[config.mk]
export PLATFORM = ihp-sg13g2
export DESIGN_NAME = tt_um_suhasm_serial_add_ctrl
export DESIGN_NICKNAME = d
export VERILOG_FILES = /design/src/rtl/serial_add_pkg.sv /design/src/rtl/full_adder_cell.sv /design/src/rtl/tt_um_suhasm_serial_add_ctrl.sv
export SDC_FILE = /design/constraint.sdc
export NUM_CORES = 1
export LEC_CHECK = 0
export BUFFER_PORTS_ARGS = -buffer_cell sg13g2_buf_2
export CORE_MARGIN = 20
export CORE_UTILIZATION = 39
export DETAILED_ROUTE_END_ITERATION = 6
export PLACE_DENSITY = 0.66
export SLEW_MARGIN = 0
export SYNTH_ARGS = -nofsm -noshare
export SYNTH_HDL_FRONTEND = slang
export SYNTH_SLANG_ARGS = --single-unit
[constraint.sdc]
create_clock -name clk -period 1.6 [get_ports clk]
set_input_delay 0.24 -clock clk [delete_from_list [all_inputs] [get_ports clk]]
set_output_delay 0.24 -clock clk [all_outputs]
set_load 0.05 [all_outputs]
[src/rtl/serial_add_pkg.sv]
// rtl/serial_add_pkg.sv - shared FSM encoding and uio bit map for the serial adder
package serial_add_pkg;

   typedef enum logic [1:0] {
      ST_IDLE = 2'd0,
      ST_RUN  = 2'd1,
      ST_DONE = 2'd2
   } state_t;

   localparam int UIO_START = 0;
   localparam int UIO_CIN   = 1;
   localparam int UIO_SUB   = 2;
   localparam int UIO_BUSY  = 0;
   localparam int UIO_DONE  = 1;

   localparam logic [7:0] UIO_OE_MASK = 8'h03;

   // Bit counter must be at least one bit wide, even for single-bit operands.
   function automatic int cnt_width(input int w);
      return (w > 1) ? $clog2(w) : 1;
   endfunction

endpackage

[src/rtl/full_adder_cell.sv]
// rtl/full_adder_cell.sv - single-bit combinational full adder
module full_adder_cell (
   input  logic a,
   input  logic b,
   input  logic ci,
   output logic s,
   output logic co
);

   assign s  = a ^ b ^ ci;
   assign co = (a & b) | (ci & (a ^ b));

endmodule

[src/rtl/tt_um_suhasm_serial_add_ctrl.sv]
// rtl/tt_um_suhasm_serial_add_ctrl.sv - bit-serial adder sequencer; SERIAL_ADD_SUB_EN enables A-B
module tt_um_suhasm_serial_add_ctrl
   import serial_add_pkg::*;
#(
   parameter int WIDTH = 4
) (
   input  logic       clk,
   input  logic       rst_n,
   input  logic       ena,
   input  logic [7:0] ui_in,
   input  logic [7:0] uio_in,
   output logic [7:0] uio_out,
   output logic [7:0] uio_oe,
   output logic [7:0] uo_out
);

   localparam int CW = cnt_width(WIDTH);
   localparam logic [CW-1:0] LAST = CW'(WIDTH - 1);

   state_t             state;
   logic [WIDTH-1:0]   a_sh;
   logic [WIDTH-1:0]   b_sh;
   logic [WIDTH-1:0]   sum_sh;
   logic [WIDTH:0]     result;
   logic [CW-1:0]      cnt;
   logic               carry;
   logic               busy;
   logic               done;

   logic               s;
   logic               co;
   logic               sub;
   logic [WIDTH:0]     sum_cat;
   logic [WIDTH-1:0]   sum_next;
   logic [WIDTH-1:0]   op_a;
   logic [WIDTH-1:0]   op_b;
   logic               unused_in;

   full_adder_cell u_fa (
      .a  (a_sh[0]),
      .b  (b_sh[0]),
      .ci (carry),
      .s  (s),
      .co (co)
   );

`ifdef SERIAL_ADD_SUB_EN
   assign sub = uio_in[UIO_SUB];
`else
   assign sub = 1'b0;
`endif

   assign op_a     = ui_in[WIDTH-1:0];
   assign op_b     = ui_in[4 +: WIDTH];
   assign sum_cat  = {s, sum_sh};
   assign sum_next = sum_cat[WIDTH:1];
   assign unused_in = ^{ui_in, uio_in};

   always_ff @(posedge clk or negedge rst_n) begin
      if (!rst_n) begin
         state  <= ST_IDLE;
         a_sh   <= '0;
         b_sh   <= '0;
         sum_sh <= '0;
         result <= '0;
         cnt    <= '0;
         carry  <= 1'b0;
         busy   <= 1'b0;
         done   <= 1'b0;
      end else if (ena) begin
         case (state)
            ST_IDLE, ST_DONE: begin
               if (uio_in[UIO_START]) begin
                  a_sh   <= op_a;
                  b_sh   <= sub ? ~op_b : op_b;
                  carry  <= sub ? 1'b1 : uio_in[UIO_CIN];
                  cnt    <= '0;
                  sum_sh <= '0;
                  state  <= ST_RUN;
                  busy   <= 1'b1;
                  done   <= 1'b0;
               end
            end
            ST_RUN: begin
               a_sh   <= a_sh >> 1;
               b_sh   <= b_sh >> 1;
               sum_sh <= sum_next;
               carry  <= co;
               cnt    <= cnt + 1'b1;
               if (cnt == LAST) begin
                  result <= {co, sum_next};
                  state  <= ST_DONE;
                  busy   <= 1'b0;
                  done   <= 1'b1;
               end
            end
            default: begin
               state <= ST_IDLE;
               busy  <= 1'b0;
               done  <= 1'b0;
            end
         endcase
      end
   end

   always_comb begin
      uio_out           = '0;
      uio_out[UIO_BUSY] = busy;
      uio_out[UIO_DONE] = done;
   end

   assign uio_oe = UIO_OE_MASK;
   assign uo_out = 8'(result);

endmodule

# After elaboration in Yosys (flattened, before gate mapping)
# Cells that the tools add are included.
dict set report totals {
  regBits 24
  latch_bits 0
  ramBits 0
  romBits 0
  wordCells 45
  memories 0
}
dict set report op_classes {
  add_sub_neg 1
  n_mul 0
  n_div 0
  magnitude_cmp 0
  n_eq_ne 5
  shifts 0
  n_mux 19
  bitwise_logic 5
  reduce_logical 6
}
# operator count
set ops {}
lappend ops {{4-bit case mux with 2 select lines} 3}
lappend ops {{4-bit 2-to-1 mux} 3}
lappend ops {{3-bit AND reduction} 3}
lappend ops {{2-bit case mux with 2 select lines} 2}
lappend ops {{2-bit 2-to-1 mux} 3}
lappend ops {{1-bit case mux with 2 select lines} 3}
lappend ops {{1-bit 2-to-1 mux} 5}
lappend ops {{2-bit == test (second input constant)} 2}
lappend ops {{2-bit != test (second input constant)} 2}
lappend ops {{2-bit by 1-bit adder with 2-bit output (second input constant)} 1}
lappend ops {{1-bit AND} 2}
lappend ops {{2-bit by 1-bit == test with 1-bit output (second input constant)} 1}
lappend ops {{2-bit zero test} 1}
lappend ops {{2-bit nonzero test} 1}
lappend ops {{2-bit OR reduction} 1}
lappend ops {{1-bit bitwise XOR} 2}
lappend ops {{1-bit bitwise OR} 1}

# Depth between registers and ports, before layout
# Gate-level depths: netlist (run 1).
dict set report depth {
  word_depth 4
  mapped_depth 6
  ltp_nobuf 4
}

# By module
# A second synthesis (run 1) with hierarchy kept.
dict set report unflattened {
  hier_cells 143
  area_unflattened_um2 2171.6
}
# module instances cells_per_inst area_each_um2
set modules_own_cells {}
lappend modules_own_cells {tt_um_suhasm_serial_add_ctrl 1 138 2119.0}
lappend modules_own_cells {full_adder_cell 1 5 52.6}

# Worst setup path before layout (run 1)
# No wires, ideal clock.
dict set report synth_path {
  kind {input to register}
  from {input port ena}
  to {register result[0]}
  setup_ps 123
  t_arrival_ps 787
  path_slack_ps 690
  cell_stages 4
  cell_sequence {nor2b_2 > and4_1 > buf_2 > mux2_1}
}
dict set report synth_via {
  elab_chain_len 1
}
# element line
set synth_lines {}
lappend synth_lines {{from (decl)} tt_um_suhasm_serial_add_ctrl.sv:9} ;# input logic ena,
lappend synth_lines {{3-bit AND reduction (no line)} -}
lappend synth_lines {{to (signal assigned)} tt_um_suhasm_serial_add_ctrl.sv:91} ;# result <= {co, sum_next};
lappend synth_lines {{to (decl)} tt_um_suhasm_serial_add_ctrl.sv:24} ;# logic [WIDTH:0] result;
# No other way between the ends.
# A chain may end at the register's enable or synchronous reset.

# Worst setup path in the final report (run 1)
dict set report layout_path {
  from {register state[0]}
  to {register carry}
}
dict set report layout_via {
  elab_chain_len 4
  word_cells_on_any_way 8
  cone_classes {3 x eq/ne; 1 x mux; 4 x reduce/logical}
}
# element line
set layout_lines {}
lappend layout_lines {{from (decl)} tt_um_suhasm_serial_add_ctrl.sv:20} ;# state_t state;
lappend layout_lines {{from (signal assigned)} tt_um_suhasm_serial_add_ctrl.sv:61} ;# state <= ST_IDLE;
lappend layout_lines {{from (signal assigned)} tt_um_suhasm_serial_add_ctrl.sv:79} ;# state <= ST_RUN;
lappend layout_lines {{from (signal assigned)} tt_um_suhasm_serial_add_ctrl.sv:92} ;# state <= ST_DONE;
lappend layout_lines {{2-bit == test or 2-bit zero test (tied branches)} tt_um_suhasm_serial_add_ctrl.sv:71} ;# case (state)
lappend layout_lines {{2-bit OR reduction} tt_um_suhasm_serial_add_ctrl.sv:71}
lappend layout_lines {{2-bit != test (no line) or 2-bit nonzero test (tied branches)} -}
lappend layout_lines {{3-bit AND reduction (no line)} -}
lappend layout_lines {{to (signal assigned)} tt_um_suhasm_serial_add_ctrl.sv:76} ;# carry <= sub ? 1'b1 : uio_in[UIO_CIN];
lappend layout_lines {{to (signal assigned)} tt_um_suhasm_serial_add_ctrl.sv:88} ;# carry <= co;
lappend layout_lines {{to (decl)} tt_um_suhasm_serial_add_ctrl.sv:26} ;# logic carry;
# Several ways; a longest one is shown, not always the timed one.

==> qor.csv, run 1 <==
stage,metric,value,unit
floorplan,dieArea,12600,sq um
setup_path,critPathArrivalTime,1270,ps
sta,rsz0062_at_grt,no,
route,drt_pass1_iterations,4,
synth,synth_common_cells,"dfrbpq_1 (21), buf_1 (19), mux2_1 (17)",
setup_path,path_class,register to register,
route,ant_nets,0,
synth,syn_avg_cell_area,18.0,sq um
floorplan,core-area,4900,sq um
hold_path,hold_class,primary input to register,
cells_and_area,area_delta_synth_final,9.25,%
cells_and_area,finalCoreUtilization,0.455,
clock_network,ctsResizeCount,0,
clock_network,clockBufferDepth,2,
setup_path,end_kind,register,
placement,gp_congestion,0.506,
route,wl_per_cell,25.6,um
sta,finClkSkew,3.39,ps
floorplan,dieHeight,112,um
synth,synth_cell_types,25,
sta,slew_violations,0,
synth,yosysSeqAreaShare,0.505,
clock_network,clk_pin_slew,40,ps
clock_network,clk_latency,190,ps
setup_path,crit_required,1660,ps
synth,synth_largest_area_cell,dfrbpq_1,
synth,yosysMostFrequentCell,dfrbpq_1,
sta,final.setup.tns,0,ps
setup_path,critPathBufInv,2,
setup_path,crit_fanout,8,
route,dr_wl_metal4,13,um
power_and_ir_drop,p_per_area,912,nW/um^2
sta,fin_ws,396,ps
setup_path,rr_endpoint,carry,
floorplan,die_w,112,um
setup_path,worstSetupStartpointType,register,
run,maxCapViolCount,0,
synth,ys_ff_latch,21,
route,routed-wl-metal3,1630,um
setup_path,r2r_setup_slack,400,ps
setup_path,crit_path_end,carry,
grt,grt_overflow,0,
floorplan,ioPinCount,43,
power_and_ir_drop,power.share.clock,0.121,
clock_network,root_buffer,buf_4,
sta,finalCriticalPeriod,1200,ps
route,routed_wl,3510,um
setup_path,cp_cell_sequence,buf_1 -> or2_1 -> nand3_1 -> buf_1 -> nor3_1 -> a221oi_1,
setup_path,max_stage_delay,220,ps
grt,grt_util_all_layers,0.0410,
setup_path,path_delay_family,simple AND/OR/NAND/NOR gates,
sta,hold_viol,0,
synth,yosys-top-cells-area,"dfrbpq_1 (50%), mux2_1 (15%), buf_1 (6.8%)",
setup_path,rr_startpoint,state[0],
clock_network,cts_sinks,21,
floorplan,row_count,18,
cells_and_area,drive_above_1_share,0.182,
sta,setup_violations,0,
power_and_ir_drop,switching_share,0.296,
grt,antenna_found_initial,0,
run_status,status,completed,
clock_network,cts_setup_buffers,0,
synth,yosysWarnings,1,
clock_network,tritoncts,done,
clock_network,hold_buffers,0,
route,via_count,767,
route,post-route-drc-count,0,
floorplan,tap_cells,0,
floorplan,start_util,0.416,
cells_and_area,post-route-cell-area,2230,sq um
power_and_ir_drop,p_switching,601,uW
power_and_ir_drop,internal_power,1430,uW
setup_path,ff2ff_path_depth,6,
sta,fmax,830,MHz
cells_and_area,final_nets,155,
sta,worstMarginPinSlew,386,ps
synth,postSynthCellCount,113,
sta,drv_fanout,0,
power_and_ir_drop,vdd_drop_max,4060,uV
setup_path,critPathLaunch,state[0],
placement,dpl-instance-area,2140,sq um
power_and_ir_drop,seqPwrFrac,0.553,
sta,max_slew_margin,0.846,
grt,grt_pass1_wl,5260,um
clock_network,cts_buffers,5,
sta,period_share,0.753,
route,drtIter0Drc,63,
grt,grt_max_degree,9,
route,drt-metal2-wl,1860,um
cells_and_area,antenna_cells,0,
grt,grt_pass1_vias,822,
setup_path,crit_top_cell,buf_1,
synth,synth_top_area_frac,0.505,
setup_path,cp_slowest_cell,dfrbpq_1,
synth,synth_flop_cell,dfrbpq_1,
synth,syn_area,2040,sq um
placement,port_buffers,19,
route,via_per_inst,5.60,
setup_path,worstSetupPathDepth,6,
clock_network,cts.htree.levels,2,
placement,place_ws,400,ps
power_and_ir_drop,leakage,0.175,uW
placement,dpl.hpwl,2700,um
power_and_ir_drop,p_comb_frac,0.326,
==> cell usage in the layout, fill, tap and decap left out, types with 2 or more instances in the layout <==
cell / Yosys / final
dfrbpq_1: 21 / 21
inv_1: 5 / 8
xnor2_1: 2 / 2
buf_2: 3 / 19
a21oi_1: 5 / 5
or2_1: 2 / 2
buf_1: 19 / 6
tiehi: 1 / 2
o21ai_1: 8 / 8
tielo: 1 / 15
a21o_1: 3 / 3
buf_4: 1 / 5
a22oi_1: 6 / 6
nor3_1: 2 / 2
nand2_1: 7 / 7
nor2b_1: 2 / 2
mux2_1: 17 / 17
==> worst reg2reg max path, delay by kind of cell, from the launching register on <==
kind	cells	stage delay [ps]
flops	1	220
compound gates	1	60
simple gates	3	430
buf+inv	2	360
==> through the flow <==
| stage | hold WS [ps] | instances | power, uW |
|---|---|---|---|
| after floorplan | 273 | 128 | 1710 |
| after global placement | 287 | 129 | 1770 |
| after detailed placement | 297 | 129 | 1800 |
| after CTS | 243 | 137 | 2050 |
| after global routing | 239 | 137 | 2140 |
| final | 251 | 137 | 2030 |
==> worst min path at each step <==
stage,end,from,slack (ps),cells past startpoint
floorplan,a_sh[3],a_sh[3],270,2
global placement,sum_sh[1],sum_sh[1],290,2
detailed placement,b_sh[3],b_sh[3],300,2
CTS,carry,uio_in[1],240,3
global route,carry,uio_in[1],240,3
finish,carry,uio_in[1],250,3
==> state kept, by name, indices dropped and copies added, names as in the netlist <==
name and cells:
state 2, result 5, cnt 2, a_sh 4
carry 1, b_sh 4, sum_sh 3
==> cells by family after synthesis <==
group / Yosys count / synth area share
DFF: 21 / 0.505
xor gates and xnor gates: 2 / 0.0142
AOI/OAI and AO/OA: 23 / 0.116
muxes: 17 / 0.151
and+or+nand+nor: 19 / 0.0836
buffers and inverters: 29 / 0.124
other: 2 / 0.00712
==> routing by layer <==
metal   track usage  up-vias  share of wire
Metal1            -      415              -
Metal2        0.103      346           0.53
Metal3       0.0655        6           0.47
Metal4            0        0         0.0037
Metal5            0        -              0
==> power by group through the flow <==
stage | sequential (uW) | combinational, uW | clock (uW)
after floorplan | 1180 | 527 | 0
after global placement | 1130 | 645 | 0
after detailed placement | 1140 | 660 | 0
after CTS | 1130 | 669 | 251
after global routing | 1140 | 716 | 275
final | 1120 | 663 | 245
==> layout make-up <==
class | instances | area [sq um]
clock buffers | 5 | 72.6
clock inverters | 3 | 16.3
fillers | 302 | 2670
inverters | 5 | 27.2
multi-input cells | 61 | 744
flip-flops and latches | 21 | 1030
tie cells | 17 | 123
repair buffers | 25 | 216
Power figures use the tool's default switching activity.
==> inputs of run 2 (changes only) <==
--- a/config.mk
+++ b/config.mk
@@ -9,7 +9,7 @@
 export CORE_MARGIN = 20
 export CORE_UTILIZATION = 39
 export DETAILED_ROUTE_END_ITERATION = 6
-export PLACE_DENSITY = 0.66
+export PLACE_DENSITY = 0.68
 export SLEW_MARGIN = 0
 export SYNTH_ARGS = -nofsm -noshare
 export SYNTH_HDL_FRONTEND = slang
==> constraint.sdc (replaced) <==
create_clock -name clk -period 1 [get_ports clk]
set_input_delay 0.15 -clock clk [delete_from_list [all_inputs] [get_ports clk]]
set_output_delay 0.15 -clock clk [all_outputs]
set_load 0.05 [all_outputs]
==> run 2 against run 1 <==
Net effect: worst hold slack worse by 86 ps; worst setup slack got worse by 310 ps; total power rose by 63%; non-clock buffer count is 6 higher; critical path depth down 4; sequential power up 63%; utilization increased by 1.0 points; register-to-register slack got worse by 310 ps; clock power grew 58%; critical endpoint is now uio_out[1]; largest cell class unchanged; largest power group unchanged; highest routed layer unchanged.
==> qor.csv, run 2 (synthesis gave the netlist of run 1 again) <==
stage,metric,value,unit
setup_path,ff2ff_path_depth,4,
setup_path,cp_cell_sequence,buf_1 -> buf_2,
sta,slew_violations,0,
grt,grt_use_metal4,0,
setup_path,worstSetupStartpointType,register,
sta,setup_violations,0,
sta,fmax,1100,MHz
grt,busiest_layer,Metal2,
setup_path,rr_startpoint,state[0],
route,wl_per_cell,24.8,um
power_and_ir_drop,leakage,0.175,uW
route,post-route-drc-count,0,
sta,max_slew_margin,0.903,
grt,use_metal2,0.101,
cells_and_area,nFillCells,291,
clock_network,clk_latency,190,ps
sta,finalCriticalPeriod,909,ps
floorplan,core-area,4900,sq um
grt,grt_overflow,0,
clock_network,clk_pin_slew,40,ps
floorplan,die_w,112,um
sta,period_share,0.909,
setup_path,cp_slowest_cell,dfrbpq_1,
clock_network,cts_setup_buffers,0,
setup_path,worstSetupPathDepth,2,
cells_and_area,reg_top3,"result (5), a_sh (4), b_sh (4)",
placement,dpl.hpwl,2770,um
floorplan,dieHeight,112,um
setup_path,max_stage_delay,230,ps
cells_and_area,drive_above_1_share,0.203,
clock_network,cts_sinks,21,
setup_path,critPathLaunch,state[1],
clock_network,clockBufferDepth,2,
clock_network,ctsResizeCount,0,
setup_path,path_class,register to output pin,
clock_network,tritoncts,done,
hold_path,hold_class,primary input to register,
route,via_count,769,
setup_path,path_delay_family,buffers and inverters,
floorplan,start_util,0.416,
floorplan,ioPinCount,43,
setup_path,end_kind,output pin,
setup_path,rr_endpoint,a_sh[2],
floorplan,row_count,18,
placement,gp_congestion,0.512,
cells_and_area,antenna_cells,0,
clock_network,root_buffer,buf_4,
placement,port_buffers,19,
grt,grt_pass1_wl,5400,um
cells_and_area,area_delta_synth_final,11.7,%
clock_network,hold_buffers,0,
sta,final.setup.tns,0,ps
cells_and_area,layout_common_cells,"buf_2 (22), dfrbpq_1 (20), mux2_1 (17)",
cells_and_area,largest_reg_flops,5,
placement,placedCellCount,135,
run,maxCapViolCount,0,
sta,hold_viol,0,
setup_path,crit_fanout,6,
route,drt_pass1_iterations,3,
sta,rsz0062_at_grt,no,
route,routed_wl,3550,um
setup_path,crit_required,850,ps
run_status,status,completed,
grt,grt_max_degree,9,
clock_network,cts.htree.levels,2,
power_and_ir_drop,vdd_drop_max,7750,uV
cells_and_area,final_nets,161,
cells_and_area,final_common_cell,buf_2,
grt,use_metal3,0.0675,
sta,finClkSkew,3.60,ps
sta,hold_ws,165,ps
power_and_ir_drop,p_per_area,1450,nW/um^2
sta,worstMarginPinSlew,244,ps
grt,grt_pass1_vias,824,
route,ant_nets,0,
route,drtIter0Drc,32,
cells_and_area,regMostFlops,result,
grt,antenna_found_initial,0,
setup_path,critPathBufInv,2,
setup_path,r2r_setup_slack,90,ps
cells_and_area,final_cells,143,
floorplan,dieArea,12600,sq um
route,via_per_inst,5.38,
sta,drv_fanout,0,
floorplan,tap_cells,0,
clock_network,cts_buffers,5,
setup_path,critPathArrivalTime,760,ps
setup_path,crit_path_end,uio_out[1],
grt,grt_util_all_layers,0.0410,
[run 2: changes by cell type in the layout (fill, tap and decap cells not counted)]
cell      before  now
dfrbpq_1      21   20
buf_1          6    9
buf_2         19   22
dfrbpq_2       0    1
[run 2: worst min path at each step]
stage	from	end	slack [ps]	cells past startpoint
2_1_floorplan	rst_n	a_sh[0]	250	0
3_3_place_gp	sum_sh[1]	sum_sh[1]	290	2
3_5_place_dp	b_sh[3]	b_sh[3]	300	2
4_1_cts	uio_in[1]	carry	160	3
5_1_grt	ui_in[7]	b_sh[3]	160	3
6_report	uio_in[1]	carry	160	3
[run 2: area by class of cell]
type | instances | area, sq um | area share
clock buffers | 5 | 72.6 | 0.0318
clock inverters | 3 | 16.3 | 0.00717
inverters | 5 | 27.2 | 0.0119
multi-input cells | 61 | 744 | 0.326
flip-flops and latches | 21 | 1030 | 0.452
tie cells | 17 | 123 | 0.0541
repair buffers | 31 | 265 | 0.116
[run 2: per-stage QoR]
| stage | instance area [sq um] | worst slack, ps | util | power [uW] |
|---|---|---|---|---|
| 3_3_place_gp | 2190 | 84.6 | 0.447 | 2880 |
| 6_report | 2280 | 90.7 | 0.465 | 3310 |
| 2_1_floorplan | 2150 | 91.0 | - | 2730 |
| 4_1_cts | 2280 | 33.3 | 0.465 | 3320 |
| 3_5_place_dp | 2190 | 59.3 | 0.447 | 2930 |
| 5_1_grt | 2280 | 37.8 | 0.465 | 3480 |
[run 2: layer usage]
metal   wire, um  part of all wire
Metal2      1890              0.53
Metal3      1650              0.47
Metal4         5            0.0014
Metal5         0                 0
[run 2: tightest hold or removal path, cell delays in order]
cell      delay [ps]
buf_2             50
nor3_1            40
a221oi_1          50
[run 2: power by group]
part           internal (uW)  total, uW  switching, uW
combinational            503       1100            594
sequential              1630       1830            198
clock                    193        386            193
==> inputs of run 3 (changes only) <==
--- a/config.mk
+++ b/config.mk
@@ -9,7 +9,7 @@
 export CORE_MARGIN = 20
 export CORE_UTILIZATION = 39
 export DETAILED_ROUTE_END_ITERATION = 6
-export PLACE_DENSITY = 0.68
+export PLACE_DENSITY = 0.66
 export SLEW_MARGIN = 0
 export SYNTH_ARGS = -nofsm -noshare
 export SYNTH_HDL_FRONTEND = slang
==> constraint.sdc (replaced) <==
create_clock -name clk -period 0.92 [get_ports clk]
set_input_delay 0.138 -clock clk [delete_from_list [all_inputs] [get_ports clk]]
set_output_delay 0.138 -clock clk [all_outputs]
set_load 0.05 [all_outputs]
==> run 3 against run 2 <==
Net effect: sequential power up 7%; die area unchanged; flip-flop and latch count unchanged; largest cell class unchanged.
==> qor.csv, run 3 (synthesis gave the netlist of run 1 again) <==
stage,metric,value,unit
power_and_ir_drop,p_comb_frac,0.341,
sta,setup_violations,0,
power_and_ir_drop,seqPwrFrac,0.544,
sta,finClkSkew,6.56,ps
cells_and_area,multi_input_area,749,sq um
cells_and_area,final_common_cell,buf_2,
cells_and_area,final_nets,163,
setup_path,critPathLaunch,state[0],
sta,fmax,1150,MHz
floorplan,dieArea,12600,sq um
grt,use_metal3,0.0661,
route,drtIter0Drc,78,
route,routed_wl,3460,um
setup_path,crit_required,1000,ps
grt,grt_max_degree,9,
clock_network,clockBufferDepth,2,
grt,grt_use_metal4,0,
sta,period_share,0.947,
setup_path,cp_slowest_cell,dfrbpq_2,
route,drt-metal2-wl,1860,um
grt,use_metal2,0.104,
power_and_ir_drop,switching_share,0.292,
run_status,status,completed,
grt,grt_pass1_wl,5460,um
clock_network,root_buffer,buf_4,
sta,rsz0062_at_grt,yes,
sta,worstMarginPinSlew,145,ps
sta,slew_violations,0,
power_and_ir_drop,internal_power,2550,uW
power_and_ir_drop,vdd_drop_max,14000,uV
power_and_ir_drop,p_total,3600,uW
setup_path,rr_endpoint,b_sh[2],
route,post-route-drc-count,0,
cells_and_area,regMostFlops,result,
clock_network,tritoncts,done,
floorplan,row_count,18,
power_and_ir_drop,p_switching,1050,uW
power_and_ir_drop,power.share.clock,0.115,
placement,port_buffers,19,
grt,grt_overflow,0,
setup_path,crit_path_end,b_sh[2],
grt,grt_pass1_vias,841,
cells_and_area,largest_reg_flops,5,
power_and_ir_drop,p_per_area,1560,nW/um^2
setup_path,crit_fanout,8,
setup_path,rr_startpoint,state[0],
setup_path,ff2ff_path_depth,4,
cells_and_area,area_delta_synth_final,13.2,%
floorplan,ioPinCount,43,
cells_and_area,post-route-cell-area,2310,sq um
sta,drv_fanout,0,
setup_path,cp_cell_sequence,nor2b_2 -> buf_1 -> mux2_1 -> mux2_1,
floorplan,core-area,4900,sq um
floorplan,tap_cells,0,
placement,dpl-instance-area,2200,sq um
cells_and_area,reg_top3,"result (5), a_sh (4), b_sh (4)",
grt,antenna_found_initial,0,
setup_path,end_kind,register,
floorplan,start_util,0.416,
placement,dpl.hpwl,2800,um
cells_and_area,antenna_cells,0,
clock_network,clk_pin_slew,50,ps
clock_network,cts.htree.levels,2,
setup_path,r2r_setup_slack,50,ps
sta,finalCriticalPeriod,871,ps
setup_path,worstSetupPathDepth,4,
setup_path,path_class,register to register,
route,via_count,766,
cells_and_area,finalCoreUtilization,0.471,
cells_and_area,seqCellArea,1030,sq um
sta,max_slew_margin,0.942,
route,via_per_inst,5.28,
cells_and_area,nFillCells,301,
clock_network,cts_sinks,21,
floorplan,die_w,112,um
cells_and_area,drive_above_1_share,0.228,
route,ant_nets,0,
route,routed-wl-metal3,1570,um
setup_path,critPathArrivalTime,950,ps
route,wl_per_cell,23.8,um
grt,busiest_layer,Metal2,
setup_path,critPathBufInv,1,
run,maxCapViolCount,0,
sta,hold_viol,0,
setup_path,max_stage_delay,220,ps
route,dr_wl_metal4,27,um
cells_and_area,layout_common_cells,"buf_2 (23), dfrbpq_1 (20), mux2_1 (17)",
hold_path,hold_class,primary input to register,
setup_path,crit_top_cell,mux2_1,
floorplan,dieHeight,112,um
placement,gp_congestion,0.503,
clock_network,clk_latency,190,ps
power_and_ir_drop,leakage,0.171,uW
grt,grt_util_all_layers,0.0413,
clock_network,cts_buffers,5,
route,drt_pass1_iterations,4,
setup_path,worstSetupStartpointType,register,
setup_path,path_delay_family,multiplexers,
[run 3: cell types whose count changed in the layout (fill, tap and decap cells not counted), sizes merged]
| cell | change |
|---|---|
| buf | +2 |
[run 3: final cells by class]
class	count	share of cell area
inverter	5	0.0118
tie	17	0.0535
timing repair buffer	33	0.125
clock buffer	5	0.0314
clock inverter	3	0.00708
sequential	21	0.447
multi-input combinational	61	0.325
[run 3: per-layer routing]
layer   vias to the layer above  share of wire
Metal5                        -              0
Metal4                        0         0.0078
Metal3                        8           0.45
Metal2                      326           0.54
Metal1                      432              -
[run 3: power by group through the flow]
stage	Sequential (uW)	Clock, uW	Combinational [uW]
2_1_floorplan	2050	0	916
3_3_place_gp	1950	0	1180
3_5_place_dp	1970	0	1210
4_1_cts	1960	428	1220
5_1_grt	2000	466	1340
6_report	1960	415	1230
[run 3: worst min-delay path by stage]
| stage | slack (ps) | start | to | depth (start not counted) |
|---|---|---|---|---|
| 6_report | 160 | uio_in[1] | carry | 3 |
| 4_1_cts | 150 | uio_in[1] | carry | 3 |
| 2_1_floorplan | 240 | rst_n | a_sh[0] | 0 |
| 5_1_grt | 150 | uio_in[1] | carry | 3 |
| 3_5_place_dp | 300 | b_sh[3] | b_sh[3] | 2 |
| 3_3_place_gp | 290 | sum_sh[1] | sum_sh[1] | 2 |
[run 3: timing repair]
item / CTS / global route
pin swaps: 0 / 0
setup buffers: 0 / 0
hold buffers: 0 / 0
setup endpoints to repair: 5 / 11
gates resized for setup: 1 / 4
[run 3: through the flow]
| stage | instances | setup slack [ps] | setup TNS [ps] | hold slack (ps) |
|---|---|---|---|---|
| CTS | 145 | 11.2 | 0 | 154 |
| floorplan | 128 | 11.0 | 0 | 235 |
| global route | 145 | -13.1 | -44.9 | 153 |
| finish | 145 | 48.5 | 0 | 160 |
| detailed placement | 137 | -11.5 | -26.9 | 303 |
| global placement | 137 | -5.95 | -15.0 | 286 |
[run 3: tightest hold or removal path: stages]
cell	delay [ps]
buf_2	50
nor3_1	30
a221oi_1	60
